### src/rtl/exponent_arbiter.sv
// Round-robin front end that time-shares a single exponent core between NUM_REQ requesters.
// Optional RUN watchdog is built only when EXP_ARB_TIMEOUT_EN is defined.
module exponent_arbiter #(
  parameter int NUM_REQ        = 2,
  parameter int IDW            = 1,
  parameter int TIMEOUT_CYCLES = 255
) (
  input  logic                 i_clk,
  input  logic                 i_rst_n,
  input  logic [NUM_REQ-1:0]   i_req_valid,
  output logic [NUM_REQ-1:0]   o_req_ready,
  input  logic [4*NUM_REQ-1:0] i_req_X,
  input  logic [4*NUM_REQ-1:0] i_req_A,
  output logic [NUM_REQ-1:0]   o_rsp_valid,
  input  logic [NUM_REQ-1:0]   i_rsp_ready,
  output logic [14:0]          o_rsp_P,
  output logic                 o_rsp_err,
  output logic                 o_core_load,
  output logic                 o_core_start,
  output logic [3:0]           o_core_X,
  output logic [3:0]           o_core_A,
  input  logic                 i_core_done,
  input  logic [14:0]          i_core_P,
  output logic                 o_busy,
  output logic [IDW-1:0]       o_grant_id
);

  typedef enum logic [2:0] {IDLE, LOAD, START, RUN, RESP} state_t;

  state_t         state, state_nxt;
  logic [IDW-1:0] last_grant;
  logic [IDW-1:0] winner;
  logic           found;
  logic [3:0]     win_x, win_a;
  logic           rsp_hs;
  logic           timeout_hit;

  if (NUM_REQ < 2 || NUM_REQ > 8 || IDW != $clog2(NUM_REQ) || TIMEOUT_CYCLES < 1) begin : g_param_check
    $error("exponent_arbiter: illegal parameter combination");
  end

  // Search starts one past the previous grantee so every requester gets a turn.
  always_comb begin
    int idx;
    idx   = 0;
    found = 1'b0;
    winner = '0;
    win_x = '0;
    win_a = '0;
    for (int off = 1; off <= NUM_REQ; off++) begin
      idx = int'(last_grant) + off;
      if (idx >= NUM_REQ) idx = idx - NUM_REQ;
      for (int k = 0; k < NUM_REQ; k++) begin
        if (!found && k == idx && i_req_valid[k]) begin
          found  = 1'b1;
          winner = IDW'(k);
          win_x  = i_req_X[4*k +: 4];
          win_a  = i_req_A[4*k +: 4];
        end
      end
    end
  end

  always_comb begin
    o_req_ready = '0;
    o_rsp_valid = '0;
    for (int k = 0; k < NUM_REQ; k++) begin
      o_req_ready[k] = i_rst_n && (state == IDLE) && found && (winner == IDW'(k));
      o_rsp_valid[k] = (state == RESP) && (o_grant_id == IDW'(k));
    end
  end

  assign rsp_hs       = |(o_rsp_valid & i_rsp_ready);
  assign o_core_load  = (state == LOAD);
  assign o_core_start = (state == START);
  assign o_busy       = (state != IDLE);

  always_ff @(posedge i_clk or negedge i_rst_n) begin
    if (!i_rst_n) state <= IDLE;
    else          state <= state_nxt;
  end

  always_comb begin
    state_nxt = state;
    case (state)
      IDLE:    if (found) state_nxt = LOAD;
      LOAD:    state_nxt = START;
      START:   state_nxt = RUN;
      RUN:     if (i_core_done || timeout_hit) state_nxt = RESP;
      RESP:    if (rsp_hs) state_nxt = IDLE;
      default: state_nxt = IDLE;
    endcase
  end

  always_ff @(posedge i_clk or negedge i_rst_n) begin
    if (!i_rst_n) begin
      o_core_X   <= '0;
      o_core_A   <= '0;
      o_grant_id <= '0;
      last_grant <= IDW'(NUM_REQ - 1);
      o_rsp_P    <= '0;
    end else begin
      case (state)
        IDLE: if (found) begin
          o_core_X   <= win_x;
          o_core_A   <= win_a;
          o_grant_id <= winner;
        end
        RUN: begin
          if (i_core_done)      o_rsp_P <= i_core_P;
          else if (timeout_hit) o_rsp_P <= '0;
        end
        RESP: if (rsp_hs) last_grant <= o_grant_id;
        default: ;
      endcase
    end
  end

`ifdef EXP_ARB_TIMEOUT_EN
  logic [15:0] run_cnt;
  logic        rsp_err_q;

  // Counter is zeroed in START so it reads 0 on the first RUN cycle.
  assign timeout_hit = (run_cnt == 16'(TIMEOUT_CYCLES - 1));
  assign o_rsp_err   = rsp_err_q;

  always_ff @(posedge i_clk or negedge i_rst_n) begin
    if (!i_rst_n) begin
      run_cnt   <= '0;
      rsp_err_q <= 1'b0;
    end else begin
      if (state == START)    run_cnt <= '0;
      else if (state == RUN) run_cnt <= run_cnt + 16'd1;
      if (state == RUN) begin
        if (i_core_done)      rsp_err_q <= 1'b0;
        else if (timeout_hit) rsp_err_q <= 1'b1;
      end
    end
  end
`else
  assign timeout_hit = 1'b0;
  assign o_rsp_err   = 1'b0;
`endif

endmodule

### config.mk
export PLATFORM = asap7
export DESIGN_NAME = exponent_arbiter
export DESIGN_NICKNAME = d
export VERILOG_FILES = /design/src/rtl/exponent_arbiter.sv
export SDC_FILE = /design/constraint.sdc
export NUM_CORES = 1
export LEC_CHECK = 0
export ABC_AREA = 1
export ABC_CLOCK_PERIOD_IN_PS = 200
export BUFFER_PORTS_ARGS = -buffer_cell BUFx2_ASAP7_75t_R
export CORE_MARGIN = 1
export CORE_UTILIZATION = 45
export CORNER = BC
export DETAILED_ROUTE_END_ITERATION = 16
export GPL_ROUTABILITY_DRIVEN = 0
export PLACE_DENSITY_LB_ADDON = 0.08
export SLEW_MARGIN = 20
export SYNTH_ARGS = -nofsm -noshare
export SYNTH_HDL_FRONTEND = slang
export SYNTH_SLANG_ARGS = --single-unit
### constraint.sdc
# times in ps, capacitances in fF
create_clock -name i_clk -period 200 [get_ports i_clk]
set_input_delay 20 -clock i_clk [delete_from_list [all_inputs] [get_ports i_clk]]
set_output_delay 20 -clock i_clk [all_outputs]
set_load 2 [all_outputs]
---- Word-level counts from Yosys, hierarchy flattened ----
Index checks and enable logic that the tools add are counted.
word-level totals
  flip-flop bits (word level) ............. 28
  word-level logic and storage cells ...... 71
  bits of input ports ..................... 38
  output and inout port bits .............. 32
operators by class
  bitwise logic cells ..................... 3
  mux-type cells .......................... 22
  eq/ne operators ......................... 9
  $add $sub $neg .......................... 4
  $lt $le $gt $ge ......................... 2
  reduce and logical (&&, ||, !) cells .... 25
operator list
  kind                 number
  $eq 2x32->1 const A  2
  $logic_not 32->1     2
  $mux 32              2
  $mux 4               8
  $mux 15              1
  $pmux 3 s5           1
  $logic_and 1x1->1    13
  $mux 3               3
  $mux 1               7
  $eq 3x2->1 const B   2
  $ne 2x2->1 const B   3
  $reduce_and 2->1     3
  $sub 3x2->4 const B  1
  $add 1x2->3 const B  1
  $eq 3x1->1 const B   1
  $eq 3x3->1 const B   1
  $ge 3x2->1 const B   1
  $logic_not 1->1      3
  $logic_not 3->1      1
  $reduce_and 3->1     1
  $reduce_bool 3->1    1
  $sub 2x2->3 const B  1
  $add 1x1->2 const B  1
  $and 2x2->2          1
  3 further kinds      4

---- Depth between registers and ports, before layout ----
Gate-level depths: netlist of the first run.
  depth in word-level cells ............... 20
  mapped depth ............................ 6
  gate-level depth less buffers ........... 6

---- Worst setup path after synthesis of the first run ----
Ideal clock, no wire load.
  path type ............................... reg-to-reg
  start ................................... register state[2]
  end ..................................... register o_rsp_P[5]
  setup slack ............................. 36.9 ps
  arrival ................................. 148.4 ps
  cell stages (with the launch flop) ...... 6
  setup time .............................. 14.6 ps
  path buffers ............................ 1
  path through ............................ DFFASRHQNx1 -> INVx2 -> OR4x2 -> BUFx6f -> NAND2x1 -> OA21x2
between the ends
  cells in the longest elaborated chain, start to end .. 2
RTL lines
  item                        line  text
  start, declared             30    state_t state, state_nxt;
  start signal, assigned      80    else state <= state_nxt;
  $eq 3x2->1                  103   case (state)
  $reduce_and 2->1 (no line)  n/a
  end signal, assigned        110   if (i_core_done) o_rsp_P <= i_core_P;
  end, declared               16    output logic [14:0] o_rsp_P,
Every way passes these cells.
A chain may end at the register's enable or synchronous reset.

---- Worst setup path in the final report of the first run ----
  start ................................... register state[1]
  end ..................................... output port o_req_ready[0]
between the ends
  cells in the longest elaborated chain, start to end .. 4
RTL lines
  item                             line  text
  $logic_not 3->1                  68    o_req_ready[k] = i_rst_n && (state == IDLE) && found && (winner == IDW'(k));
  $logic_and 1x1->1 (3 in series)  68
  end, declared                    11    output logic [NUM_REQ-1:0] o_req_ready,
Every way passes these cells.

==> impl.org, run 1 <==
** Placement
- Port buffering added 68 buffers.
- Summed over all nets, the half-perimeter wirelength after detailed placement is 347.1 um.

** Worst hold path
- Cell depth of the worst hold path :: 4
- The min-delay analysis places its worst path in the category input pin to flip-flop.
- For hold timing, the worst endpoint is o_core_A[3].
- The worst hold path begins at i_req_A[3].

** Synthesis
- A synthesized cell averages 0.1304 um2.
- The commonest cells after synthesis are 49 x INVx1, 28 x DFFASRHQNx1, 16 x NAND2x1, 15 x OA21x2, 11 x AO21x1.
- Most area-hungry cell type in the Yosys netlist :: DFFASRHQNx1
- Total of flip-flops plus latches after synthesis :: 28
- Sequential elements use 47.61% of the synthesized area.
- After technology mapping, the gate count stands at 171.
- Synth area leaders :: DFFASRHQNx1 48%, INVx1 9.6%, OA21x2 6.9%
- Post-Syn Area :: 22.29 um2
- Most common cell in the synthesized netlist :: INVx1
- Top flip-flop cell by instance count after synthesis :: DFFASRHQNx1
- Counting flops with an async set or reset pin after synthesis yields a share of 100.0%.
- The number of different library cells used by synthesis comes to 24.
- The synthesized design devotes to its leading area cell type 47.61% of total area.
- For this run, the number of Yosys warnings is 1.

** Critical path
- Data on the critical path arrives at its endpoint at 176 ps.
- The worst setup path is captured at an output port.
- The setup path with the least slack is of type flip-flop to output port.
- Measured in cells, the most critical reg-to-reg path has a length of 5.
- Crit Reg-Reg Startpoint :: state[0]
- The setup check on the worst reg-to-reg path leaves a slack of 11 ps.
- Data on the critical path is required at its endpoint by 180 ps.
- STA classifies the critical path startpoint as a flip-flop.
- Worst-path fanout max :: 8
- In this run the critical register-to-register path is captured at o_rsp_P[11].

** Floorplan
- The die is 9.038 um tall.
- Total I/O pin count :: 70
- The floorplan step set the die width to 9.038 um.
- The floorplan step defined a die boundary enclosing 81.69 um2.
- The initialized floorplan defines 25 standard-cell rows.
- The initial utilization of the core area, before any placement, comes to 47.41%.
- Core Footprint :: 47.02 um2

** Routing
- In this run the remaining antenna-violating nets after routing total 0.
- For this run, design rule violations remaining after detail routing come to 0.
- Initial DRC count :: 19
- Number of iterations in the first detailed-routing pass :: 2
- After detailed routing, the average wire length per cell comes to 1.287 um.
- Routed vias :: 1756
- In the routed layout, each cell is associated on average with a via count of 5.046.
- Routed Wire Length :: 448 um

** GRT
- In the global route stage, M4 resource usage came out at 3.750%.
- In the global route stage, M2 resource usage came out at 13.84%.
- First-pass GRT wire length :: 724 um
- All-Layer GR Usage :: 6.976%
- Via count of the first global-routing pass :: 1761
- Overflow left after global routing :: 0
- Global routing consumed, on the M3 layer, 13.96% of the routing resources.
- Most heavily used metal layer in global routing :: M3
- Maximum number of pins on one net before global-route repair :: 27

** STA
- Setup Skew :: 2.791 ps
- Final period utilization :: 98.20%
- Maximum frequency from static timing analysis :: 5.092 GHz
- Final critical path time including I/O delays and setup :: 196.4 ps
- The hold violation count in the final report came to 0.
- At the pin with the least slew margin, the transition time is 70.44 ps.
- Across all hold checks on the routed design, the worst slack comes to 1.024 ps.
- Unrepaired setup endpoints after global routing :: true
- Total setup violations reported at the end of the flow :: 0
- The final-report max-slew violation count is 0.
- The worst pin sits at a relative slew slack of 77.99%.

** Cells and area
- Relative to the synthesized area, the layout overhead comes to 45.19%.
- For this run, the share of the core covered by cells in the final layout is 68.84%.
- Count of filler cells inserted in the layout :: 288
- The post-route netlist has 46.64% of its cells at a drive strength greater than 1.
- For this run, the post-layout net count is 337.
- Number of inserted diodes :: 0

** Pwr
- Worst voltage drop across the vdd grid :: 0.007406 V
- Lkg Pwr :: 0.01629 uW
- Dividing total power by cell area gives a power density of 37030 nW/um2.

** Clock network
- CTS Root Cell :: BUFx2
- Buffers inserted during clock tree synthesis total 3.
- Clock-pin slew was measured on the worst setup and hold paths at 36 ps.
- Counting every sink on the clock net gives 28.
- CTS built an H-tree with a depth of 1.
- In this run the deepest clock path goes through 2 buffers.
- Worst skew pair latency :: 37 ps
- CTS tree :: built

** Job
- Number of maximum-capacitance constraint violations :: 0

** Status
- Result of the run :: complete, no violations
## placed cells by master, fill, tap and decap left out, types with 2 or more instances in the layout
master and instances:
INVx1 49, AND2x2 10, OAI21x1 5, BUFx6f 2, INVx2 2, DFFASRHQNx1 28
NAND2x1 16, OA21x2 15, INVx3 2, BUFx2 88, AND3x1 2, BUFx3 16
OAI22x1 8, NOR2x1 7, NOR3x1 2, AO21x1 11, TIEHIx1 28
## worst max path at each step
| stage | startpoint | endpoint | slack [ps] | cells after the start |
|---|---|---|---|---|
| detailed placement | state[1] | o_req_ready[0] | 21 | 7 |
| finish | state[1] | o_req_ready[0] | 4 | 7 |
| global route | state[1] | o_req_ready[0] | -4 | 7 |
| global placement | state[1] | o_req_ready[0] | 23 | 7 |
| floorplan | state[2] | o_rsp_P[5] | 37 | 5 |
| CTS | state[2] | o_req_ready[0] | 1 | 7 |
## state kept, by name, indices dropped and copies added (netlist names)
register    count
o_rsp_P        15
o_core_A        4
o_core_X        4
state           3
last_grant      1
o_grant_id      1
## critical path, cell delays in order (launching register included)
cell and delay, ps:
DFFASRHQNx1 49, BUFx3 19, NAND3x2 13, INVx2 9
NAND2x2 10, INVx3 10, AND3x1 14, BUFx3 14
## cell type report
class / count / area [um2] / share of cell area [%]
well taps: 50 / 1.458 / 4.505
clock inverters: 1 / 0.07290 / 0.2252
clock buffers: 3 / 0.2187 / 0.6757
flip-flops and latches: 28 / 10.61 / 32.79
repair buffers: 103 / 7.888 / 24.37
tie cells: 29 / 1.268 / 3.919
multi-input cells: 82 / 8.515 / 26.31
inverters: 52 / 2.333 / 7.207
## repair_timing
item                       in CTS  in global routing
setup endpoints to repair       2                  3
setup buffers                   7                  3
pin swaps                       2                  4
hold buffers                   19                  0
gates resized for setup         0                  2
hold endpoints to repair       19                  0
## report_power, final
part	switching, uW	internal (uW)	total (uW)
Clock	64.2	23.7	88.0
Sequential	65.0	350	415
Combinational	333	363	696
## cell families after synthesis
group	Yosys count	share of synthesized area [%]
buffers and inverters	59	13.80
AO/OA/AOI/OAI	39	19.03
flip-flops	28	47.61
AND/OR/NAND/NOR	43	19.16
other	2	0.3924
## layer usage
layer	wire [um]	vias to the layer above	share of wire, %
M1	-	731	-
M2	159	887	35
M3	203	109	45
M4	60	29	13
M5	24	0	5.4
M6	0	0	0
M7	0	-	0
## per-stage QoR
step                area [um2]  setup TNS (ps)  cells  power, uW  setup slack (ps)
floorplan                23.47               0    198      890.4             36.92
global placement         29.79               0    315       1048             22.96
detailed placement       29.79               0    315       1051             20.59
CTS                      32.08               0    345       1185             1.046
global route             32.37          -4.541    348       1241            -4.293
finish                   32.37               0    348       1199             3.596
(Power assumes the default switching activity.)
==> run 2: changes to the inputs <==
- GPL_TIMING_DRIVEN: not set -> 0
==> run 2 against run 1 <==
Worst hold slack improved by 1.6 ps. Register-to-register slack improved by 4 ps. Sequential share of layout area about the same. Combinational power increased by 1%. Sequential power about the same. Utilization about the same. Worst setup slack improved by 3.5 ps. Count of clock-buffer cells in the layout unchanged. Critical path depth decreased by 1. Via count decreased by 0.23%. Critical endpoint is now o_req_ready[1]. Largest cell class unchanged. Largest power group unchanged.
==> impl.org, run 2 (synthesized netlist as in run 1, its figures left out) <==
** GRT
- The total overflow left after global routing is 0.
- Via count of the first global-routing pass :: 1800
- Global routing used 7.142% of the available tracks.
- Maximum number of pins on one net before global-route repair :: 31
- The first global-routing pass estimated 750 um of wire.

** Cells and area
- Fin nets :: 335
- The finished cells cover 32.35 um2.
- The count of cells in the finished layout, fillers not included, comes to 345.
- The post-route netlist has 46.44% of its cells at a drive strength greater than 1.
- Relative to the synthesized area, the layout overhead comes to 45.13%.
- Multi-input combinational cell area :: 8.646 um2
- The filler cells instantiated in the layout total 272.
- The repair_antennas step left the layout with diodes totalling 0.
- Biggest regs :: o_rsp_P (15), o_core_A (4), o_core_X (4)
- Register bank with the most flops :: o_rsp_P
- Area used by sequential logic in the layout :: 10.61 um2
- Leaving out fill and tap cells, the most frequent cell in the layout is BUFx2.
- Leading cell types in the layout, fill and taps excluded :: 89 x BUFx2, 49 x INVx1, 28 x DFFASRHQNx1, 28 x TIEHIx1, 16 x NAND2x1
- The register with the most flip-flops in the layout has 15 of them.

** Clock network
- The tree is rooted in a BUFx2.
- CTS tree :: built
- No sink is reached through more buffers than the 2 on the longest clock path.
- Clock transition at the registers of the reported paths :: 32 ps
- CTS built an H-tree with a depth of 1.
- TritonCTS created 3 clock buffers.
- The clock drives 28 sinks.
- Worst skew pair latency :: 37 ps

** STA
- Slew at the pin closest to its max-slew limit :: 98.29 ps
- The hold violation count in the final report came to 0.
- The worst pin sits at a relative slew slack of 69.28%.
- The final-report max-slew violation count came to 0.
- Unrepaired setup endpoints after global routing :: false
- Setup Skew :: 3.272 ps
- The final critical path takes up 96.43% of the cycle.
- The clock period could shrink to 192.9 ps.
- Maximum frequency from static timing analysis :: 5.185 GHz
- In the final timing run, aggregate negative setup slack is 0 ps.
- Setup violations remaining at the end of the flow were counted as 0.

** Pwr
- Power spread over the standard cell area amounts to 37010 nW/um2.
- Lkg Pwr :: 0.01630 uW
- IR analysis of the VDD net gives a maximum drop of 0.006465 V.

** Status
- The flow ran to the end, and the final reports show no timing, DRC or antenna violations.

** Placement
- After detailed placement, the total cell area comes to 29.89 um2.
- HPWL after detailed placement :: 343.8 um
- During placement, the flow inserted port buffers numbering 68.
- Placed cells :: 316

** Worst hold path
- Worst hold path class :: input pin to async pin

** Routing
- After detailed routing, the average wire length per cell comes to 1.264 um.
- Post-route ant nets :: 0
- Number of iterations in the first detailed-routing pass :: 2
- Post-detailed-route DRC marker count :: 0
- Routed Wire Length :: 436 um
- After detailed routing, the number of vias per cell comes to 5.078.
- Initial DRC count :: 33
- Routed vias :: 1752

** Floorplan
- The floorplan step set the die width to 9.038 um.
- Core Footprint :: 47.02 um2
- Initial Util :: 47.41%
- Vertical die dimension :: 9.038 um
- In this run the count of I/O pins placed on the die edge is 70.
- Die footprint :: 81.69 um2
- Row generation in the floorplan step produced 25 rows.

** Critical path
- The setup path with the least slack is of type flip-flop to output port.
- STA puts the critical path data required time at 180 ps.
- Setup slack, reg-to-reg :: 15 ps
- Library cell contributing the largest single delay on the critical path :: DFFASRHQNx1
- Family with the most delay on the worst path :: buffers and inverters
- Walking the worst path, the cells encountered are BUFx6f, NAND3x2, BUFx3, NOR2x1, AND2x2, BUFx2.
- Data arrives at the worst endpoint at 173 ps.
- STA classifies the critical path startpoint as a flip-flop.
- Total buffers and inverters traversed by the critical path :: 3
- In this design, the stage delay of the slowest critical-path cell is 47 ps.
- Worst-path fanout max :: 4
- Kind of capture point of the worst setup path :: output port

** Job
- Number of maximum-capacitance constraint violations :: 0
==> run 2: changes by cell type in the layout (fill, tap and decap cells not counted) <==
cell	change
INVx3	-1
BUFx3	-5
NAND3x2	+1
NAND3x1	-1
BUFx2	+1
BUFx6f	+2
==> run 2: path summary, 6_finish.rpt <==
check | start | to | depth (start not counted)
worst max-delay path | state[1] | o_req_ready[1] | 6
worst min-delay path | i_rst_n | o_core_A[1] | 2
worst max register to register | state[2] | o_rsp_P[8] | 6
worst min register to register | o_rsp_P[13] | o_rsp_P[13] | 2
max in group asynchronous | i_rst_n | last_grant | 2
min in group i_clk | i_req_X[2] | o_core_X[2] | 4
==> run 2: routing by layer <==
metal	wire length, um	vias to the layer above	share of wire (%)	global-route usage, %
M1	-	725	-	-
M2	161	887	37	14.70
M3	190	111	44	13.80
M4	59	29	14	3.958
M5	26	0	6.0	2.672
M6	0	0	0	0
M7	0	-	0	0
==> run 2: final cells by class <==
cell class,instances,area share (%)
tie,29,3.921
sequential,28,32.81
inverter,52,7.210
tap,50,4.507
timing repair buffer,94,21.63
clock buffer,3,0.6760
buffer,7,2.524
multi-input combinational,82,26.72
==> run 2: worst register-to-register path, stage delays in order, from the launching register on <==
cell and delay [ps]:
DFFASRHQNx1 56, BUFx3 21, INVx2 9, OR4x2 36, BUFx6f 21, NAND2x1 12
OA21x2 17
==> run 2: through the flow <==
stage | power (uW) | util [%] | worst slack (ps) | hold slack, ps
floorplan | 890.4 | - | 36.92 | -5.792
global placement | 1051 | 63.57 | 18.26 | 36.49
detailed placement | 1058 | 63.57 | 17.82 | 36.51
CTS | 1166 | 67.50 | 0.5963 | 2.937
global route | 1244 | 68.81 | 0.05419 | 2.103
finish | 1197 | 68.81 | 7.131 | 2.634
==> run 2: timing repair <==
item / CTS / global route
hold buffers: 17 / 0
setup buffers: 4 / 5
pin swaps: 1 / 2
gates resized for setup: 2 / 3
endpoints found under the hold margin: 43 / 0
setup endpoints to repair: 2 / 3
==> run 2: where the power goes <==
group	switching [uW]	internal [uW]	total, uW
combinational	338	366	704
clock	58.4	20.7	79.1
sequential	64.7	350	415
total	461	736	1200
==> run 3: changes to the inputs <==
- ABC_AREA: 1 -> not set
==> run 3 against run 2 <==
The run now ends with negative setup slack unresolved. Non-clock buffer count down 2. Count of clock-buffer cells in the layout up 1. Clock power up 34%. Worst setup slack worse by 7.3 ps. Critical path type unchanged. Highest routed layer unchanged.
==> impl.org, run 3 <==
** Routing
- In the detailed route, the total length drawn on M4 is 49 um.
- Number of iterations in the first detailed-routing pass :: 5
- Post-detailed-route DRC marker count :: 0
- In this run, the number of DRC markers left after iteration 0 of detailed routing was 63.
- Post-route ant nets :: 0
- Routed Wire Length :: 482 um
- Routed vias :: 1852
- Dividing the detail-routed wire length by the instance count gives 1.570 um.
- In the final routing, the length of wire on M2 measures 160 um.
- Routed length on M3 :: 228 um
- Dividing the detail-routed via count by the number of cells gives 6.033.

** STA
- On the final layout, the worst clock skew is 4.369 ps.
- Final critical-path setup slack :: -0.2068 ps
- Headroom to the max-slew limit came out at 69.98%.
- Slew Limit Fails :: 0
- Final hold violation count :: 0
- At the pin with the least slew margin, the transition time is 96.05 ps.
- In the finished design, the share of the clock period the worst path needs comes to 100.1%.
- Sum of negative setup slack :: -0.2068 ps
- Maximum frequency from static timing analysis :: 4.995 GHz
- Final critical path time including I/O delays and setup :: 200.2 ps
- Setup repair after global routing could not meet its margin everywhere.
- Total setup violations reported at the end of the flow :: 1
- Final hold slack :: 2.252 ps

** Status
- Violations in the final reports :: negative setup slack
- The flow ran to the end, but the final reports show violations.

** Pwr
- Net switching is 37.10% of the power.
- Combinational cell fraction of total power :: 57.3%
- Cell-internal power :: 727.7 uW
- Fraction of power consumed by sequential logic :: 33.6%
- The analysis attributes to net switching a power of 429.3 uW.
- Worst voltage drop across the vdd grid :: 0.006897 V
- The clock network burns 9.1% of the power.
- Lkg Pwr :: 0.01342 uW
- Pwr per Cell Area :: 38920 nW/um2

** Synthesis
- The synthesized design contains 28 register bits.
- Sequential elements use 52.68% of the synthesized area.
- Post-synthesis instance total :: 139
- Most used standard cells in the synthesized netlist :: 34 x INVx1, 28 x DFFASRHQNx1, 18 x AO21x1, 15 x AND5x1, 8 x AO222x2
- Async S/R FF share, synth :: 100.0%
- Yosys instantiated no cell more often than INVx1.
- Summed over its instances, the top area cell type makes up 52.68% of the synthesized netlist area.
- In the post-synthesis netlist, the biggest area contributors are DFFASRHQNx1 53%, AND5x1 8.7%, AO21x1 7.8%.
- Synthesis instantiated 22 different standard cells from the library.
- Most area-hungry cell type in the Yosys netlist :: DFFASRHQNx1
- The most used flip-flop cell after synthesis is DFFASRHQNx1.
- After synthesis, the mean cell area works out to 0.1450 um2.
- Post-Syn Area :: 20.15 um2
- Warnings, synthesis :: 1

** Worst hold path
- The worst hold path belongs to the class input pin to async pin.

** Floorplan
- The floorplan step defined a core boundary enclosing 43.04 um2.
- The die is 8.691 um wide.
- Total I/O pin count :: 70
- Vertical die dimension :: 8.691 um
- The initialized floorplan defines 24 standard-cell rows.
- Once the floorplan was initialized, standard cells occupied 46.82% of the core.
- Die footprint :: 75.53 um2

** Cells and area
- Layout Cell Area excl Fill :: 29.73 um2
- The filler cells instantiated in the layout total 245.
- In the layout the commonest cells are 93 x BUFx2, 32 x INVx1, 28 x DFFASRHQNx1, 28 x TIEHIx1, 18 x AO21x1.
- Fin nets :: 298
- The register with the most flip-flops in the layout has 15 of them.
- The number of antenna diodes in the final layout is 0.
- Relative to the synthesized area, the layout overhead comes to 47.54%.
- The register with the most flip-flops in the final layout is o_rsp_P.
- The library cell used most frequently in the layout, excluding fill and tap cells, is BUFx2.
- The largest registers in the layout are o_rsp_P (15), o_core_A (4), o_core_X (4).
- Proportion of layout cells with a drive suffix above 1 :: 48.26%

** GRT
- Via count of the first global-routing pass :: 1827
- Maximum number of pins on one net before global-route repair :: 31
- For this run, the total global-route usage over all layers was measured as 7.987%.
- First-pass GRT wire length :: 788 um
- Overflow left after global routing :: 0

** Clock network
- CTS tree :: built
- H-tree depth :: 1
- Buffers inserted during clock tree synthesis total 3.
- Clock transition at the registers of the reported paths :: 35 ps
- In this run the clock root is driven by a BUFx2.
- The clock drives 28 sinks.
- The clock passes through at most 2 buffers.
- Clock latency on the worst-skew pair, taken at its later pin, is 38 ps.

** Placement
- In this run the cell area measured after placement is 27.69 um2.
- Once detailed placement completed, the half-perimeter wirelength came to 368 um.
- OpenSTA, run right after detailed placement, puts the worst setup slack at 22.97 ps.
- Buffers placed on the I/O ports in this run total 68.

** Critical path
- Type of origin of the critical path :: flip-flop
- Worst Path Class, Setup :: flip-flop to output port
- In this run the critical register-to-register path is launched from state[1].
- For the worst setup path, the data arrival time is 180 ps.
- The worst setup path is captured at an output port.
- For the worst setup path, the data required time is 180 ps.
- The number of cells on the worst reg-to-reg path is 5.
- Along the worst path, the maximum fanout reaches 5.
- The endpoint identified for the worst register-to-register timing path is o_core_A[0].
- The setup check on the worst reg-to-reg path leaves a slack of 24 ps.

** Job
- Max-cap violations in this run came to 0.
## run 3: cell count changes after synthesis, moves of 4 or more
cell	delta
INVx1	-15
NOR2x1	-4
AO21x1	+7
OAI21x1	-4
AND5x1	+15
AND2x2	-6
OAI22x1	-8
OA21x2	-12
NAND2x1	-15
AO222x2	+8
BUFx2	+4
## run 3: how the worst max path moves through the flow
stage,from,end,slack (ps),cells after the start
finish,state[0],o_req_ready[1],-0.2,5
global route,state[0],o_req_ready[1],-7,5
CTS,state[0],o_req_ready[1],-3,5
detailed placement,state[2],o_req_ready[1],23,5
global placement,state[2],o_req_ready[1],24,5
floorplan,state[1],o_rsp_P[11],43,4
## run 3: layout make-up
cell class,count,area (um2),share of cell area [%]
well taps,48,1.400,4.708
multi-input cells,65,7.130,23.98
flip-flops and latches,28,10.61,35.70
inverters,34,1.516,5.101
plain buffers,7,0.5978,2.011
repair buffers,92,6.809,22.90
tie cells,29,1.268,4.267
clock buffers,4,0.3937,1.324
## run 3: through the flow
| stage | utilization [%] | total power (uW) | cells |
|---|---|---|---|
| global placement | 64.33 | 975.8 | 282 |
| CTS | 68.67 | 1151 | 306 |
| detailed placement | 64.33 | 987.6 | 282 |
| floorplan | - | 809.0 | 166 |
| global route | 69.07 | 1198 | 307 |
| finish | 69.07 | 1157 | 307 |
## run 3: cells by family (layout without fill, tap and decap cells)
family | count (synthesis) | after routing | share of synthesized area [%]
buf+inv | 44 | 137 | 11.79
other cells | 2 | 29 | 0.4342
simple gates | 32 | 32 | 16.35
compound gates | 33 | 33 | 18.74
flops | 28 | 28 | 52.68
## run 3: worst max-delay path, cell delays in order (launching register included)
cell and delay, ps:
DFFASRHQNx1 47, BUFx6f 16, AND3x2 25, OA211x2 24
AND2x2 15, BUFx2 15
## run 3: layer usage
layer	GRT usage, %	up-vias	part of all wire, %
M7	0	-	0
M3	15.26	166	47
M6	0	0	0
M4	2.701	49	10
M5	4.695	0	8.9
M2	16.75	939	33
M1	-	698	-
## run 3: power by group through the flow
stage / sequential, uW / combinational (uW) / clock [uW]
CTS: 389 / 656 / 106
finish: 388 / 663 / 106
global placement: 399 / 577 / 0
global route: 393 / 694 / 111
detailed placement: 401 / 587 / 0
floorplan: 394 / 415 / 0
## run 3: timing repair
item / in CTS / in global routing
pin swaps: 2 / 1
endpoints found under the setup margin: 4 / 6
resized for setup: 2 / 2
hold buffers: 17 / 0
setup buffers: 5 / 2
endpoints found under the hold margin: 35 / 0
